==> config.mk <==
export PLATFORM = asap7
export DESIGN_NAME = sync_up_counter
export DESIGN_NICKNAME = d
export VERILOG_FILES = /design/src/rtl/sync_up_counter.sv
export SDC_FILE = /design/constraint.sdc
export NUM_CORES = 1
export LEC_CHECK = 0
export CORE_AREA = 2 2 6.1 6.3
export CORNER = WC
export CTS_CLUSTER_SIZE = 8
export DETAILED_ROUTE_END_ITERATION = 10
export DIE_AREA = 0 0 8.1 8.3
export DONT_BUFFER_PORTS = 1
export SYNTH_ARGS = -nofsm -noshare
export SYNTH_HDL_FRONTEND = slang
export SYNTH_SLANG_ARGS = --single-unit
==> constraint.sdc <==
# times in ps, capacitances in fF
create_clock -name clk -period 385 [get_ports clk]
set_input_delay 19.25 -clock clk [delete_from_list [all_inputs] [get_ports clk]]
set_output_delay 19.25 -clock clk [all_outputs]
set_load 10 [all_outputs]
==> src/rtl/sync_up_counter.sv <==
// rtl/sync_up_counter.sv - start/enable up-counter with one-shot or continuous wrap and terminal-count pulse
// Optional wrap counter output enabled by defining SYNC_UP_COUNTER_WRAP_COUNT_EN.
module sync_up_counter #(
    parameter int WIDTH = 2
) (
    input  logic             clk,
    input  logic             rst,
    input  logic             start,
    input  logic             en,
    input  logic             one_shot,
    input  logic             load,
    input  logic [WIDTH-1:0] load_val,
    input  logic [WIDTH-1:0] max_val,
    output logic [WIDTH-1:0] q,
    output logic             tc,
    output logic             busy,
`ifdef SYNC_UP_COUNTER_WRAP_COUNT_EN
    output logic             done,
    output logic [7:0]       wraps
`else
    output logic             done
`endif
);

    typedef enum logic [1:0] {
        S_IDLE = 2'd0,
        S_RUN  = 2'd1,
        S_DONE = 2'd2
    } state_t;

    state_t           r_state;
    state_t           w_state_nxt;
    logic [WIDTH-1:0] r_q;
    logic [WIDTH-1:0] w_q_nxt;
    logic             r_tc;
    logic             w_tc_nxt;
    logic             r_done;
    logic             w_done_nxt;
    logic             r_one_shot;
    logic             w_one_shot_nxt;
`ifdef SYNC_UP_COUNTER_WRAP_COUNT_EN
    logic [7:0]       r_wraps;
    logic [7:0]       w_wraps_nxt;
`endif

    always_ff @(posedge clk or posedge rst) begin
        if (rst) begin
            r_state    <= S_IDLE;
            r_q        <= '0;
            r_tc       <= 1'b0;
            r_done     <= 1'b0;
            r_one_shot <= 1'b0;
`ifdef SYNC_UP_COUNTER_WRAP_COUNT_EN
            r_wraps    <= 8'd0;
`endif
        end else begin
            r_state    <= w_state_nxt;
            r_q        <= w_q_nxt;
            r_tc       <= w_tc_nxt;
            r_done     <= w_done_nxt;
            r_one_shot <= w_one_shot_nxt;
`ifdef SYNC_UP_COUNTER_WRAP_COUNT_EN
            r_wraps    <= w_wraps_nxt;
`endif
        end
    end

    always_comb begin
        w_state_nxt    = r_state;
        w_q_nxt        = r_q;
        w_tc_nxt       = 1'b0;
        w_done_nxt     = 1'b0;
        w_one_shot_nxt = r_one_shot;
`ifdef SYNC_UP_COUNTER_WRAP_COUNT_EN
        w_wraps_nxt    = r_wraps;
`endif
        if (load) begin
            // DONE is a one-cycle state and still retires to IDLE under load
            w_q_nxt = load_val;
            if (r_state == S_DONE) begin
                w_state_nxt = S_IDLE;
            end
        end else begin
            case (r_state)
                S_IDLE: begin
                    if (start) begin
                        w_q_nxt        = '0;
                        w_one_shot_nxt = one_shot;
                        w_state_nxt    = S_RUN;
`ifdef SYNC_UP_COUNTER_WRAP_COUNT_EN
                        w_wraps_nxt    = 8'd0;
`endif
                    end
                end
                S_RUN: begin
                    if (en) begin
                        if (r_q == max_val) begin
                            w_tc_nxt = 1'b1;
                            if (r_one_shot) begin
                                w_done_nxt  = 1'b1;
                                w_state_nxt = S_DONE;
                            end else begin
                                w_q_nxt = '0;
`ifdef SYNC_UP_COUNTER_WRAP_COUNT_EN
                                if (r_wraps != 8'hFF) begin
                                    w_wraps_nxt = r_wraps + 8'd1;
                                end
`endif
                            end
                        end else begin
                            w_q_nxt = r_q + WIDTH'(1);
                        end
                    end
                end
                S_DONE: begin
                    w_state_nxt = S_IDLE;
                end
                default: begin
                    w_state_nxt = S_IDLE;
                end
            endcase
        end
    end

    assign q    = r_q;
    assign tc   = r_tc;
    assign done = r_done;
    assign busy = (r_state == S_RUN);
`ifdef SYNC_UP_COUNTER_WRAP_COUNT_EN
    assign wraps = r_wraps;
`endif

endmodule

After elaboration in Yosys (flattened, before gate mapping)
Cells that the tools add are included.

word-level totals
  flip-flop bits (word level) = 7
  bits of input ports = 10
  output and inout bits = 5

cells by class
  $add $sub $neg = 1
  equal/unequal tests = 9
  multiplexer cells = 22
  bitwise logic cells = 1
  reductions and logical operators = 5

operators with widths
  cell                 count
  $mux 2               11
  $mux 1               9
  $pmux 2 s2           2
  $ne 3x2->1 const B   2
  $ne 3x3->1 const B   2
  $reduce_and 5->1     1
  $ne 4x4->1 const B   1
  $reduce_and 4->1     1
  $reduce_and 3->1     1
  $reduce_bool 3->1    1
  $add 2x1->2 const B  1
  $eq 2x1->1 const B   1
  $eq 2x2->1           1
  $eq 2x2->1 const B   1
  $logic_not 2->1      1
  $ne 2x1->1 const B   1
  $not 1->1            1

Longest topological paths before layout
  depth after elaboration = 5
  mapped depth = 5
  mapped depth without buffers = 5

Worst setup path before layout
No wires, ideal clock.

  path type = flip-flop to flip-flop
  start point = register r_q[0] (netlist: q[0])
  end point = register r_q[1] (netlist: q[1])
  library setup time = 41.3 ps
  arrival time = 308.9 ps
  data required time = 343.7 ps
  path slack = 34.8 ps
  cell stages (with the launch flop) = 5
  buffers on the path = 0
  clock period less this slack = 350.2 ps
  cells stage by stage = DFFASRHQNx1 -> INVx1 -> AND2x2 -> AOI22x1 -> OAI22x1

on the way
  cells in the longest elaborated chain, start to end = 5

RTL lines
  what                                              line     text
  start, declared                                   33       logic [WIDTH-1:0] r_q;
  start signal, assigned                            58       r_q <= w_q_nxt;
  $add 2x1->2 / $eq 2x2->1 (equally long branches)  111, 97
  $mux 2                                            97       if (r_q == max_val) begin
  $mux 2                                            96       if (en) begin
  $pmux 2 s2                                        84       case (r_state)
  $mux 2                                            77       if (load) begin

Several ways; a longest one is shown, not always the timed one. The select of a mux whose other input is x is not followed.
A chain may end at the register's enable or synchronous reset.

Worst setup path after layout
  start point = register r_state[0]
  end point = register r_q[0] (netlist: q[0])

on the way
  cells in the longest elaborated chain, start to end = 3

RTL lines
  what                                                                line  text
  start, declared                                                     31    state_t r_state;
  start signal, assigned                                              57    r_state <= w_state_nxt;
  $eq 2x1->1 / $logic_not 2->1 (equally long branches)                84
  $ne 4x4->1 (no source line), or another cell as far along           -
  $reduce_and 4->1 (no source line) / $mux 2 (equally long branches)  -

Several ways; a longest one is shown, not always the timed one.

==> impl_table.tex <==
\begin{tabular}{lr}
\hline
Metric & Value \\
\hline
\multicolumn{2}{l}{\textbf{Floorplanning}} \\
Initial Utilization & 0.396 \\
Boundary pin count & 15 \\
Die boundary height & 8.30 µm \\
DIE AREA & 67.2 µm² \\
Core Area & 16.2 µm² \\
Site row count & 15 \\
Floorplan die width & between 8 and 9 µm \\
\multicolumn{2}{l}{\textbf{Setup path}} \\
Critical path start-end classification & reg2reg \\
Startpoint class of the critical path & register \\
Worst endpoint data arrival time & 391 ps \\
R2r worst-path depth & 6 \\
Endpoint class of the critical path & register \\
Internal reg-to-reg setup slack & 22 ps \\
Critical path peak fanout & 5 \\
Data required time of the worst path & 413 ps \\
\multicolumn{2}{l}{\textbf{Detailed routing}} \\
Number of optimization iterations in the first detailed-route pass & 2 \\
Post-route M2 wirelength & about 52 µm \\
Vias/cell & 4.94 \\
Number of vias in the routed layout & 504 \\
Detailed-routed wire length on M4 & 11 µm \\
Detailed-route wire length & 135 µm \\
M3 routed WL & 57 µm \\
Average routed wire per standard cell & 1.32 µm \\
Top layer reached by signal wires & M5 \\
Post-DRT Antenna Nets & 0 \\
DRC Markers & 0 \\
Detailed router's first-iteration violation count & 21 \\
\multicolumn{2}{l}{\textbf{Synth}} \\
Post-synthesis register bit count & 7 \\
Portion of the post-synthesis area used by sequential elements & 0.414 \\
Synthesized instance count & 45 \\
Largest family of logic cells by synthesized area & simple AND/OR/NAND/NOR gates \\
Ranking of synthesized cells by instance count & 10 x INVx1, 7 x DFFASRHQNx1, 3 x AND3x1 \\
Asr flop ratio synth & 1.00 \\
Number of distinct library cells after synthesis & 24 \\
Post-synthesis share of cell area spent on xor and xnor gates & 0.0523 \\
Most common cell in the netlist & INVx1 \\
Post-synthesis share of cell area spent on full adders, half adders and majority gates & 0 \\
Largest area contributor in the synthesized netlist & DFFASRHQNx1 \\
Area share of the largest cell type after synthesis & 0.414 \\
Top cells by area in the synthesized netlist & DFFASRHQNx1 41\%, INVx1 6.8\%, AND5x2 4.5\% \\
Post-synthesis simple-gate area fraction & 0.241 \\
Complex-gate fraction of the synthesized area & 0.205 \\
Syn. warnings & 1 \\
Ys flop type & DFFASRHQNx1 \\
Netlist Area Pre-Place & 6.42 µm² \\
Synthesized area per cell & 0.143 µm² \\
\multicolumn{2}{l}{\textbf{Pwr}} \\
Leakage component of the power & 78.2 nW \\
Worst ir drop on vdd & 0.00256 V \\
Power density over the cells & 11700 nW/µm² \\
Total design power & between 100 and 150 µW \\
\multicolumn{2}{l}{\textbf{Clock network}} \\
Number of H-tree branching levels & 1 \\
Clk Latency, worst-skew pair & 55 ps \\
Post-CTS Repair Setup Buffers & 0 \\
Number of buffers between clock root and the deepest sink & 2 \\
Root buffer cell & BUFx2 \\
Clock transition at path regs & around 24 ps \\
TritonCTS Buffers & 3 \\
TritonCTS sink count & 7 \\
Clock tree from TritonCTS & built \\
\multicolumn{2}{l}{\textbf{Timing}} \\
Worst clock skew on the final layout & 3.18 ps \\
Final count of negative-setup-slack endpoints & 0 \\
Setup repair after global routing missed its margin & false \\
Final hold violation count & 0 \\
Portion of the clock cycle consumed by the worst path in the final layout & 0.942 \\
Worst Tran Pin Value & between 150 and 200 ps \\
Achievable Freq & 2760 MHz \\
Final critical-path required period & 363 ps \\
Setup tns final & 0 ps \\
Count of final max-slew check failures & 0 \\
Relative max-transition margin & 0.510 \\
\multicolumn{2}{l}{\textbf{Global route}} \\
Global Route Usage Sum & 0.0271 \\
Maximum number of pins on one net before global-route repair & 8 \\
Via count of the first global-routing pass & 490 \\
Total congestion overflow & 0 \\
Wire length of the first global-routing pass & 228 µm \\
\multicolumn{2}{l}{\textbf{Layout}} \\
Sequential Area & about 2.7 µm² \\
Non-Filler Cell Area, Final & $\sim$9.1 µm² \\
Antenna cells & 0 \\
Ratio of cells with drive above 1 in the final layout & 0.458 \\
Fill cell count & 103 \\
Multi-input gate area & 3.19 µm² \\
Relative area change from synthesis to final layout & 41.6\% \\
Post-layout net count & 83 \\
\multicolumn{2}{l}{\textbf{Worst hold path}} \\
Min-delay worst type & in2reg \\
Instance count along the most critical hold path & 2 \\
\multicolumn{2}{l}{\textbf{Placed design}} \\
Count of input and output buffers & 0 \\
Post-DP HPWL & 107 µm \\
Weighted congestion reported at the end of routability-driven placement & 0.514 \\
Dpl cell area & 7.84 µm² \\
\multicolumn{2}{l}{\textbf{Run}} \\
Max\_cap viols & 0 \\
\multicolumn{2}{l}{\textbf{Run status}} \\
Run status & finished clean \\
\hline
\end{tabular}
path summary, 6_finish.rpt:
| path | endpoint | from |
|---|---|---|
| hold / removal | done | en |
| hold reg to reg | done | r_one_shot |
| max in group asynchronous | r_state[1] | rst |
| min in group asynchronous | q[0] | rst |
| setup reg to reg | q[0] | r_state[0] |
| setup / recovery | q[0] | r_state[0] |
sequential cells by signal (all words and copies together) (netlist names):
name        flops
q               2
r_state         2
done            1
r_one_shot      1
tc              1
metal layers:
| layer | up-vias | GRT usage |
|---|---|---|
| M7 | - | 0 |
| M6 | 0 | 0 |
| M5 | 0 | 0.0218 |
| M4 | 10 | 0.00900 |
| M3 | 33 | 0.0469 |
| M2 | 266 | 0.0562 |
| M1 | 195 | - |
layout by cell type (no fill, tap or decap), drive strengths merged:
master	n
NOR2	1
OA211	1
AOI22	1
OAI22	1
AND4	2
XOR2	2
AND2	3
OR2	1
OR3	1
DFFASRHQN	7
INV	11
AOI221	1
OA21	1
AND5	1
NAND2	2
AOI21	2
AO21	1
OAI21	1
AND3	3
BUF	21
TIEHI	7
AO221	1
stage by stage:
stage          cells   util  hold WS, ps  worst slack (ps)
2_1_floorplan     51      -         13.8              34.8
3_3_place_gp      85  0.485         21.7              47.6
3_5_place_dp      85  0.485         22.6              46.6
4_1_cts          102  0.561         7.97              24.5
5_1_grt          102  0.561         8.19              8.27
6_report         102  0.561         8.87              22.2
critical path, stage by stage (launching register included):
cell,delay (ps)
DFFASRHQNx1,115
INVx1,42
AND3x1,43
AO221x2,55
AOI221x1,26
BUFx2,37
AOI21x1,17
timing repair:
item | CTS | global route
hold endpoints to repair | 14 | 0
setup endpoints to repair | 0 | 0
gates resized for setup | 0 | 0
hold buffers | 13 | 0
where the power goes:
part           leakage [nW]  total (mW)  switching [mW]  internal [mW]
clock                  3.77      0.0145         0.00637        0.00813
combinational          58.9      0.0644          0.0391         0.0252
sequential             15.5      0.0273         0.00451         0.0227
total                  78.2       0.106          0.0500         0.0560
cells by family after synthesis:
kind of cell    Yosys count
simple gates             14
buf+inv                  11
compound gates           10
flops                     7
xor+xnor                  2
other cells               1
area by class of cell:
| cell class | count | area share |
|---|---|---|
| clock buffer | 4 | 0.0321 |
| inverter | 11 | 0.0578 |
| multi-input combinational | 26 | 0.352 |
| sequential | 7 | 0.292 |
| tap | 30 | 0.0963 |
| tie | 7 | 0.0337 |
| timing repair buffer | 17 | 0.136 |
Note: power is estimated with default switching activity, not from simulation.
